`src/rtl/shift_pkg.sv`:
```
// rtl/shift_pkg.sv - shared types, widths and step-count helper for the shift sequencer
package shift_pkg;

  localparam int DATA_W  = 32;
  localparam int COUNT_W = 6;

  typedef enum logic [1:0] {
    SH_LSL = 2'b00,
    SH_LSR = 2'b01,
    SH_ASR = 2'b10,
    SH_ROR = 2'b11
  } shift_type_e;

  typedef enum logic [1:0] {
    ST_IDLE  = 2'b00,
    ST_SHIFT = 2'b01,
    ST_DONE  = 2'b10
  } state_e;

  // Number of one-bit steps needed; beyond 33 (LSL/LSR) or 32 (ASR) the result no longer changes.
  function automatic logic [COUNT_W-1:0] calc_steps(input shift_type_e kind, input logic [7:0] amount);
    logic [COUNT_W-1:0] steps;
    steps = '0;
    case (kind)
      SH_LSL, SH_LSR: steps = (amount > 8'd33) ? 6'd33 : amount[5:0];
      SH_ASR:         steps = (amount > 8'd32) ? 6'd32 : amount[5:0];
      default: begin
        // A nonzero multiple of 32 rotates a full turn so the carry still reflects bit 31.
        if (amount[4:0] == 5'd0)
          steps = (amount != 8'd0) ? 6'd32 : 6'd0;
        else
          steps = {1'b0, amount[4:0]};
      end
    endcase
    return steps;
  endfunction

endpackage

```
`src/rtl/shift_step.sv`:
```
// rtl/shift_step.sv - combinational one-bit shift of the working data
import shift_pkg::*;

module shift_step (
  input  logic [DATA_W-1:0] data,
  input  shift_type_e       kind,
  output logic [DATA_W-1:0] next_data,
  output logic              shift_out
);

  // One bit position per call; the departing bit becomes the new carry.
  always_comb begin
    next_data = data;
    shift_out = 1'b0;
    case (kind)
      SH_LSL: begin
        next_data = {data[DATA_W-2:0], 1'b0};
        shift_out = data[DATA_W-1];
      end
      SH_LSR: begin
        next_data = {1'b0, data[DATA_W-1:1]};
        shift_out = data[0];
      end
      SH_ASR: begin
        next_data = {data[DATA_W-1], data[DATA_W-1:1]};
        shift_out = data[0];
      end
      default: begin
        next_data = {data[0], data[DATA_W-1:1]};
        shift_out = data[0];
      end
    endcase
  end

endmodule

```
`src/rtl/shift_sequencer.sv`:
```
// rtl/shift_sequencer.sv - iterative barrel-shift replacement, one bit per clock
import shift_pkg::*;

module shift_sequencer #(
  parameter int WIDTH = 32
) (
  input  logic             clk,
  input  logic             reset,
  input  logic             reqValid,
  output logic             reqReady,
  input  logic [1:0]       shiftType,
  input  logic [7:0]       shiftAmount,
  input  logic [WIDTH-1:0] rmData,
  input  logic             carryIn,
  input  logic             abort,
  output logic             resValid,
  input  logic             resReady,
  output logic [WIDTH-1:0] shiftedData,
  output logic             carryOut,
  output logic             busy
);

  state_e             state;
  state_e             state_next;
  shift_type_e        kind;
  logic [COUNT_W-1:0] count;
  logic [WIDTH-1:0]   work_data;
  logic               carry;
  logic [COUNT_W-1:0] req_steps;
  logic [WIDTH-1:0]   step_data;
  logic               step_out;

  assign req_steps = calc_steps(shift_type_e'(shiftType), shiftAmount);

  shift_step u_step (
    .data      (work_data),
    .kind      (kind),
    .next_data (step_data),
    .shift_out (step_out)
  );

  // State register.
  always_ff @(posedge clk or posedge reset) begin
    if (reset)
      state <= ST_IDLE;
    else
      state <= state_next;
  end

  // Next-state logic; abort overrides every other transition.
  always_comb begin
    state_next = state;
    case (state)
      ST_IDLE:  if (reqValid) state_next = (req_steps == '0) ? ST_DONE : ST_SHIFT;
      ST_SHIFT: if (count == 6'd1) state_next = ST_DONE;
      ST_DONE:  if (resReady) state_next = ST_IDLE;
      default:  state_next = ST_IDLE;
    endcase
    if (abort)
      state_next = ST_IDLE;
  end

  // Handshake outputs decoded from the state.
  always_comb begin
    reqReady = 1'b0;
    resValid = 1'b0;
    busy     = 1'b0;
    case (state)
      ST_IDLE:  reqReady = 1'b1;
      ST_SHIFT: busy     = 1'b1;
      ST_DONE: begin
        resValid = 1'b1;
        busy     = 1'b1;
      end
      default:  reqReady = 1'b0;
    endcase
  end

  // Operand capture on accept, then one shift step per cycle; data/carry hold in DONE and IDLE.
  always_ff @(posedge clk or posedge reset) begin
    if (reset) begin
      kind      <= SH_LSL;
      count     <= '0;
      work_data <= '0;
      carry     <= 1'b0;
    end else if (abort) begin
      count <= '0;
    end else begin
      case (state)
        ST_IDLE: begin
          if (reqValid) begin
            kind      <= shift_type_e'(shiftType);
            work_data <= rmData;
            carry     <= carryIn;
            count     <= req_steps;
          end
        end
        ST_SHIFT: begin
          work_data <= step_data;
          carry     <= step_out;
          count     <= count - 6'd1;
        end
        default: count <= count;
      endcase
    end
  end

  assign shiftedData = work_data;
  assign carryOut    = carry;

endmodule

```
`config.mk`:
```
export PLATFORM = ihp-sg13g2
export DESIGN_NAME = shift_sequencer
export DESIGN_NICKNAME = d
export VERILOG_FILES = /design/src/rtl/shift_pkg.sv /design/src/rtl/shift_step.sv /design/src/rtl/shift_sequencer.sv
export SDC_FILE = /design/constraint.sdc
export NUM_CORES = 1
export LEC_CHECK = 0
export BUFFER_PORTS_ARGS = -buffer_cell sg13g2_buf_2
export CAP_MARGIN = 20
export CORE_MARGIN = 20
export CORE_UTILIZATION = 30
export DETAILED_ROUTE_END_ITERATION = 16
export MAX_ROUTING_LAYER = Metal4
export PLACE_DENSITY = 0.5
export SYNTH_ARGS = -nofsm -noshare
export SYNTH_HDL_FRONTEND = slang
export SYNTH_SLANG_ARGS = --single-unit
```
`constraint.sdc`:
```
create_clock -name clk -period 3.1 [get_ports clk]
set_input_delay 0.31 -clock clk [delete_from_list [all_inputs] [get_ports clk]]
set_output_delay 0.31 -clock clk [all_outputs]
set_load 0.02 [all_outputs]
```
# Yosys cells after proc, flatten, opt, wreduce, memory -nomap -nowiden

Index checks and enable logic that the tools add are counted.

Logic and storage cells: 60
Output and inout bits: 36
Bits in registers: 43
Bits of input ports: 48

Reductions and logical operators: 15
Mux-type cells: 23
Add/subtract/negate cells: 1
Bitwise gates (word level): 1
Magnitude comparators: 2
Equal/unequal tests: 12

Operator list:

| cell                                                | number |
|---|---|
| one-hot mux 32 bit (3 select lines)                 | 1 |
| one-hot mux 32 bit (2 select lines)                 | 1 |
| two-way mux 6 bit                                   | 6 |
| two-way mux 32 bit                                  | 1 |
| one-hot mux 6 bit (2 select lines)                  | 2 |
| > comparator 8 x 6 -> 1 bit (second input constant) | 2 |
| two-way mux 2 bit                                   | 5 |
| != test 3 bit (second input constant)               | 3 |
| AND reduction 3 bit                                 | 3 |
| nonzero test 8 bit                                  | 1 |
| == test 2 x 1 -> 1 bit (second input constant)      | 3 |
| == test 2 bit (second input constant)               | 3 |
| == test 6 x 1 -> 1 bit (second input constant)      | 1 |
| logical NOT 2 bit                                   | 3 |
| logical NOT 6 bit                                   | 1 |
| one-hot mux 2 bit (3 select lines)                  | 1 |
| subtractor 6 x 1 -> 6 bit (second input constant)   | 1 |
| logical NOT 5 bit                                   | 1 |
| two-way mux 1 bit                                   | 5 |
| != test 2 bit (second input constant)               | 2 |
| AND reduction 4 bit                                 | 1 |
| OR reduction 2 bit                                  | 2 |
| nonzero test 3 bit                                  | 1 |
| one-hot mux 1 bit (2 select lines)                  | 1 |
| 3 further kinds                                     | 3 |

# Logic depth before layout (Yosys ltp)

Gate-level depths: netlist of run 1.

Depth in word-level cells: 9
Depth in mapped cells: 6
Gate-level depth less buffers: 4

# Modules after synthesis

From an unflattened synthesis of run 1, not the netlist that was laid out.

Cell total of the unflattened synthesis: 230
Area total of the unflattened synthesis: 5027.6 um^2

Modules (own cells, without submodules):

| module          | seq. area each (um^2) | cells each | area each (um^2) | instances |
|---|---|---|---|---|
| shift_sequencer | 2106.5                | 191        | 4323.6           | 1 |
| shift_step      | 0.0                   | 39         | 704.0            | 1 |

# Least setup slack after synthesis of run 1

OpenSTA, ideal clock, no wires.

Path kind: input to register
Start: in abort
End: reg carry, in the netlist carryOut
Setup slack: 2.129 ns
Data arrival time: 0.844 ns
Library setup time: 0.127 ns
Path buffers: 1
Cell stages on the path: 5
Data required time: 2.973 ns
Cells stage by stage: or2_1 -> nor2_2 -> buf_8 -> o21ai_1 -> o21ai_1

Word-level cells in the longest chain between the ends: 2

Ends and longest elaborated chain:

| element                              | RTL line               | source |
|---|---|---|
| from (decl)                          | shift_sequencer.sv:15  | `input logic abort,` |
| inverter 1 bit (no source line)      | --                     |  |
| AND reduction 3 bit (no source line) | --                     |  |
| to (signal assigned)                 | shift_sequencer.sv:94  | `carry <= carryIn;` |
| to (signal assigned)                 | shift_sequencer.sv:100 | `carry <= step_out;` |
| to (decl)                            | shift_sequencer.sv:28  | `logic carry;` |

Every way passes these cells.
A chain may end at the register's enable or synchronous reset.

# Worst setup path in the final report of run 1

Start: reg state[0]
End: reg work_data[20], in the netlist shiftedData[20]

Word-level cells in the longest chain between the ends: 3
Elaborated cells between the ends (all ways): 6
Those cells by class: 2 x eq/ne; 1 x mux; 3 x reduce/logical

Ends and longest elaborated chain:

| element                                                              | RTL line              | source |
|---|---|---|
| from (decl)                                                          | shift_sequencer.sv:23 | `state_e state;` |
| from (signal assigned)                                               | shift_sequencer.sv:47 | `state <= state_next;` |
| == test 2 x 1 -> 1 bit or logical NOT 2 bit (tied branches)          | shift_sequencer.sv:89 | `case (state)` |
| nonzero test 2 bit (no source line) or != test 2 bit (tied branches) | --                    |  |
| AND reduction 3 bit (no source line)                                 | --                    |  |
| to (signal assigned)                                                 | shift_sequencer.sv:93 | `work_data <= rmData;` |
| to (signal assigned)                                                 | shift_sequencer.sv:99 | `work_data <= step_data;` |
| to (decl)                                                            | shift_sequencer.sv:27 | `logic [WIDTH-1:0] work_data;` |

Parallel ways exist; a longest one is shown, timed or not.

==> results.yml, run 1 <==
worst_setup_path:
  cp_max_fo: 8
  crit_top_cell: "buf_1"
  arrival_ns: 1.48
  crit_family: "buffers and inverters"
  worstPathCellList: "buf_1 -> nor2_1 -> nor2_2 -> buf_1 -> buf_1 -> o21ai_1 -> o21ai_1"
  crit_type: "flop to flop"
  worst_path_largest_cell_delay_ns: 0.22
  crit_buf_inv: 3
  worst_ep_required_time_ns: 3.20
  crit_path_top_delay_cell: "buf_1"
  cp-start-kind: "flop"
  cp-end-kind: "flop"
global_routing:
  grt_pass1_vias: 2647
  grt_max_degree: 9
  grt_antenna_before_repair: 0
  gr-usage-all-layers: 0.0777
  grt_overflow: 0
  grt_pass1_wl_um: 17900
clock_tree:
  clockBufferDepth: 2
  clock_latency_ns: 0.23
  cts.sinks: 43
  root_buffer: "buf_4"
  cts_tree: "built"
  cts_setup_buffers: 0
  clk_pin_slew_ns: 0.05
  cts_htree_levels: 3
  cts_hold_buf: 0
  cts-buffers-inserted: 9
  cts_resized: 0
sta:
  fmax_mhz: 724
  slew_headroom: 0.853
  finalMaxSlewViolations: 0
  finalCriticalPeriod_ns: 1.38
  finalHoldViolations: 0
  fin_worst_skew_ns: 0.00479
  setup_viol: 0
  drv_fanout: 0
  rsz0062_at_grt: "no"
  period_share: 0.445
  fin_tns_setup_ns: 0
  worst-slew-pin-transition_ns: 0.369
finish:
  fillers: 1017
  syn2layout_area_growth_pct: 17.4
  layout_commonest_cell: "buf_2"
  layout_common_cells: "buf_2, o21ai_1, dfrbpq_1, nor2_1, nand2_1"
  finalNonFillerCells: 412
  diodes: 0
  nNetsFinal: 457
  layout-drive-gt1-share: 0.233
drt:
  drt_pre_antenna_iters: 4
  drt_wl_total_um: 11500
  via_count: 2412
  drc: 0
  vias_per_cell: 5.85
  wl_per_cell_um: 27.9
  ant_nets: 0
  drt_iter0_drc: 122
power:
  peakVddDrop_mv: 4.22
  pwr-share-seq: 0.552
  swShare: 0.294
  power_frac_comb: 0.320
  p_clk_frac: 0.128
  p_int_mw: 1.35
  power.density_nw_per_um2: 337
  leakagePower_nw: 623
  p_switching_mw: 0.561
die:
  rows: 32
  io_pins: 84
  dieArea_um2: 27800
  start_util: 0.315
  taps: 0
  die-height_um: 167
  die_x_um: 167
  fp.coreArea_um2: 15300
synthesis:
  synthCells: 304
  synth_comb_area_leader: "simple AND/OR/NAND/NOR gates"
  synth_compound_gate_area_share: 0.175
  netlist_area_um2: 4820
  netlist_top_cells_area: "dfrbpq_1, o21ai_1, mux2_1, nor2_1, nand2_1"
  yosys.area_share.simple: 0.188
  yosysTopAreaCellShare: 0.437
  yosysUniqueCellTypes: 29
  synth_mux_area_frac: 0.124
  synth_xor_area_frac: 0.00301
  synth_fp_nets: 352
  ys_warn_count: 1
  seq_area_frac_synth: 0.437
  synth_largest_area_cell: "dfrbpq_1"
  postSynthAreaPerCell_um2: 15.8
  synth-seq-cells: 43
placed_design:
  portBuffers: 83
  gp_congestion: 0.684
  dp.cells: 398
  dp_hpwl_um: 9230
flow_run:
  maxCapViolations: 0
status:
  status: "complete, no violations"
worst_hold_path:
  hold_path_class: "primary input to flop"
[path summary, 6_finish.rpt]
check | from | endpoint | slack (ns) | cells past startpoint
worst min-delay path | shiftAmount[2] | count[2] | 0.26 | 3
worst max register to register | state[0] | shiftedData[20] | 1.72 | 7
max in group asynchronous | reset | state[1] | 1.96 | 5
worst max-delay path | state[0] | shiftedData[20] | 1.72 | 7
worst min register to register | carryOut | carryOut | 0.31 | 2
min in group asynchronous | reset | shiftedData[20] | 0.37 | 2
[registers in the layout, indices dropped and copies added, names as in the netlist]
name and flops:
kind 2, carryOut 1, count 6, state 2
shiftedData 32
[power by group through the flow]
stage | clock (mW) | combinational (mW) | sequential, mW
2_1_floorplan | 0 | 0.384 | 1.10
3_3_place_gp | 0 | 0.617 | 1.06
3_5_place_dp | 0 | 0.617 | 1.06
4_1_cts | 0.254 | 0.621 | 1.05
5_1_grt | 0.273 | 0.671 | 1.07
6_report | 0.245 | 0.610 | 1.05
[logic make-up after synthesis]
| kind of cell | count (synthesis) |
|---|---|
| DFF | 43 |
| xor gates and xnor gates | 1 |
| AOI/OAI and AO/OA | 88 |
| buffers and inverters | 30 |
| and+or+nand+nor | 109 |
| muxes | 33 |
[metrics by stage]
stage | util | instance area (µm²) | hold WS, ns | total power [mW] | setup slack, ns
after floorplan | - | 4820 | 0.308 | 1.49 | 1.83
after global placement | 0.360 | 5500 | 0.292 | 1.68 | 1.62
after detailed placement | 0.360 | 5500 | 0.298 | 1.68 | 1.58
after CTS | 0.370 | 5650 | 0.250 | 1.93 | 1.70
after global routing | 0.370 | 5650 | 0.246 | 2.01 | 1.59
final | 0.370 | 5650 | 0.259 | 1.91 | 1.72
[layer usage]
| metal | up-vias | wire length [µm] | track usage |
|---|---|---|---|
| Metal5 | - | 0 | - |
| Metal4 | 0 | 99 | 0 |
| Metal3 | 29 | 5820 | 0.101 |
| Metal1 | 1307 | - | - |
| Metal2 | 1076 | 5590 | 0.125 |
[final cells by class]
cell class / instances / area [µm²] / area share
Sequential cell: 43 / 2110 / 0.373
Clock inverter: 5 / 27.2 / 0.00481
Timing Repair Buffer: 112 / 963 / 0.170
Multi-Input combinational cell: 231 / 2360 / 0.418
Clock buffer: 9 / 131 / 0.0231
Inverter: 12 / 65.3 / 0.0116
[tightest hold or removal path, stage by stage]
cell	delay (ns)
buf_2	0.06
inv_1	0.03
o21ai_1	0.05
[Yosys cell counts]
| cell | instances |
|---|---|
| o21ai_1 | 70 |
| dfrbpq_1 | 43 |
| nor2_1 | 38 |
| nand2_1 | 34 |
| mux2_1 | 33 |
| inv_1 | 12 |
| a21oi_1 | 8 |
| buf_8 | 7 |
| a221oi_1 | 6 |
| buf_2 | 5 |
| nand2b_1 | 5 |
| nand3_1 | 5 |
| nor4_1 | 5 |
| or2_1 | 5 |
| buf_4 | 4 |
| nor3_1 | 4 |
| a21o_1 | 2 |
| a22oi_1 | 2 |
| and2_1 | 2 |
| buf_1 | 2 |
| nand3b_1 | 2 |
| nor2_2 | 2 |
| nor2b_1 | 2 |
| and3_1 | 1 |
| and4_1 | 1 |
| nand2_2 | 1 |
| nor4_2 | 1 |
| or3_1 | 1 |
| xor2_1 | 1 |
Note: power is estimated with default switching activity, not from simulation.
==> inputs of run 2 (changes only) <==
--- a/config.mk
+++ b/config.mk
@@ -11,7 +11,7 @@
 export CORE_UTILIZATION = 30
 export DETAILED_ROUTE_END_ITERATION = 16
 export MAX_ROUTING_LAYER = Metal4
-export PLACE_DENSITY = 0.5
+export PLACE_DENSITY = 0.52
 export SYNTH_ARGS = -nofsm -noshare
 export SYNTH_HDL_FRONTEND = slang
 export SYNTH_SLANG_ARGS = --single-unit
==> constraint.sdc (replaced) <==
create_clock -name clk -period 1.1 [get_ports clk]
set_input_delay 0.11 -clock clk [delete_from_list [all_inputs] [get_ports clk]]
set_output_delay 0.11 -clock clk [all_outputs]
set_load 0.02 [all_outputs]
==> run 2 against run 1 <==
Net effect:
- utilization increased by 1.6 points
- critical path depth fell by 3
- first-iteration DRC count decreased by 22%
- sequential share of layout area shrank 1.5 points
- non-clock buffer count increased by 19
- count of clock-buffer cells in the layout unchanged
- highest routed layer unchanged
==> results.yml, run 2 (synthesis gave the netlist of run 1 again) <==
status:
  status: "complete, no violations"
worst_setup_path:
  worstSetupStartpoint: "state[0]"
  worst_ep_required_time_ns: 0.99
  regToRegSetupSlack_ns: 0.10
  worstPathCellList: "nor2b_2 -> buf_4 -> or2_1 -> buf_2"
  crit_path_end: "busy"
  reg2reg_to: "shiftedData[31]"
  cp-end-kind: "output port"
  cp_max_fo: 8
  crit_type: "flop to output port"
  arrival_ns: 0.90
  crit_path_top_delay_cell: "dfrbpq_2"
  rr_worst_depth: 6
  worst_path_largest_cell_delay_ns: 0.24
  timing.rr.start: "state[1]"
  cp-start-kind: "flop"
worst_hold_path:
  hold_path_class: "primary input to flop"
global_routing:
  grt_pass1_wl_um: 17900
  grt_overflow: 0
  grt_pass1_vias: 2687
  gr-usage-all-layers: 0.0784
  grt_antenna_before_repair: 0
  grt_max_degree: 9
drt:
  via_count: 2474
  drt_iter0_drc: 95
  dr_wl_metal3_um: 5630
  drt_wl_total_um: 11600
  wl_per_cell_um: 26.8
  vias_per_cell: 5.74
  ant_nets: 0
  drc: 0
  drt_pre_antenna_iters: 4
  wl_metal4_um: 144
  wl_metal2_um: 5780
sta:
  finalMaxSlewViolations: 0
  finalWorstSetupSlack_ns: 0.0887
  finalHoldViolations: 0
  fmax_mhz: 989
  finalCriticalPeriod_ns: 1.01
  drv_fanout: 0
  slew_headroom: 0.893
  worst-slew-pin-transition_ns: 0.269
  setup_viol: 0
  fin_tns_setup_ns: 0
  rsz0062_at_grt: "no"
  period_share: 0.919
  hold-worst-slack_ns: 0.0475
  fin_worst_skew_ns: 0.00839
finish:
  nNetsFinal: 476
  largest_register_ffs: 32
  layout-drive-gt1-share: 0.278
  post-route-util: 0.386
  layout_commonest_cell: "buf_2"
  layout_common_cells: "buf_2, o21ai_1, dfrbpq_1, nor2_1, nand2_1"
  final_area_um2: 5900
  fillers: 1019
  finalNonFillerCells: 431
  diodes: 0
  syn2layout_area_growth_pct: 22.5
die:
  fp.coreArea_um2: 15300
  rows: 32
  taps: 0
  start_util: 0.315
  dieArea_um2: 27800
  io_pins: 84
  die_x_um: 167
  die-height_um: 167
placed_design:
  gp_congestion: 0.685
  dp_hpwl_um: 9270
  place_area_um2: 5690
  place_ws_ns: 0.0223
  dp.cells: 414
  portBuffers: 83
power:
  power_mw: 5.47
  peakVddDrop_mv: 16.2
  leakagePower_nw: 608
  power.density_nw_per_um2: 928
flow_run:
  maxCapViolations: 0
clock_tree:
  cts_htree_levels: 3
  clockBufferDepth: 2
  cts_tree: "built"
  cts_hold_buf: 0
  cts.sinks: 43
  clock_latency_ns: 0.24
  clk_pin_slew_ns: 0.05
  root_buffer: "buf_4"
  cts-buffers-inserted: 9
==> run 2: cell types whose count changed in the layout (fill, tap and decap cells not counted), sizes merged <==
cell | previous run | this run
buf | 121 | 140
==> run 2: cell type report <==
class / count / area (µm²) / area share
Multi-Input combinational cell: 231 / 2360 / 0.401
Sequential cell: 43 / 2110 / 0.358
Timing Repair Buffer: 131 / 1200 / 0.204
Clock buffer: 9 / 131 / 0.0221
Inverter: 12 / 65.3 / 0.0111
Clock inverter: 5 / 27.2 / 0.00461
==> run 2: worst min-delay path by stage <==
stage,start,slack [ns],endpoint,cells after the start
after floorplan,abort,0.16,state[1],1
after global placement,carryOut,0.29,carryOut,2
after detailed placement,carryOut,0.29,carryOut,2
after CTS,shiftAmount[2],0.04,count[2],3
after global routing,shiftAmount[2],0.03,count[2],3
final,shiftAmount[2],0.05,count[2],3
==> run 2: where the power goes <==
part | internal (mW) | switching, mW
Combinational | 0.903 | 0.926
Sequential | 2.67 | 0.292
Clock | 0.314 | 0.364
Total | 3.89 | 1.58
==> run 2: worst max-delay path, delay by kind of cell (launching register included) <==
family / cells / cell delay [ns]
and+or+nand+nor: 2 / 0.21
buffers and inverters: 2 / 0.21
DFF: 1 / 0.24
==> run 2: what timing repair did <==
item,CTS,global route
cloned,0,0
setup buffers,0,3
gates resized for setup,3,5
endpoints found under the setup margin,3,17
pin swaps,0,2
==> run 2: layer usage <==
layer	vias up	GRT usage	part of all wire
Metal5	-	-	0
Metal4	0	0	0.012
Metal1	1352	-	-
Metal3	28	0.0999	0.49
Metal2	1094	0.129	0.50
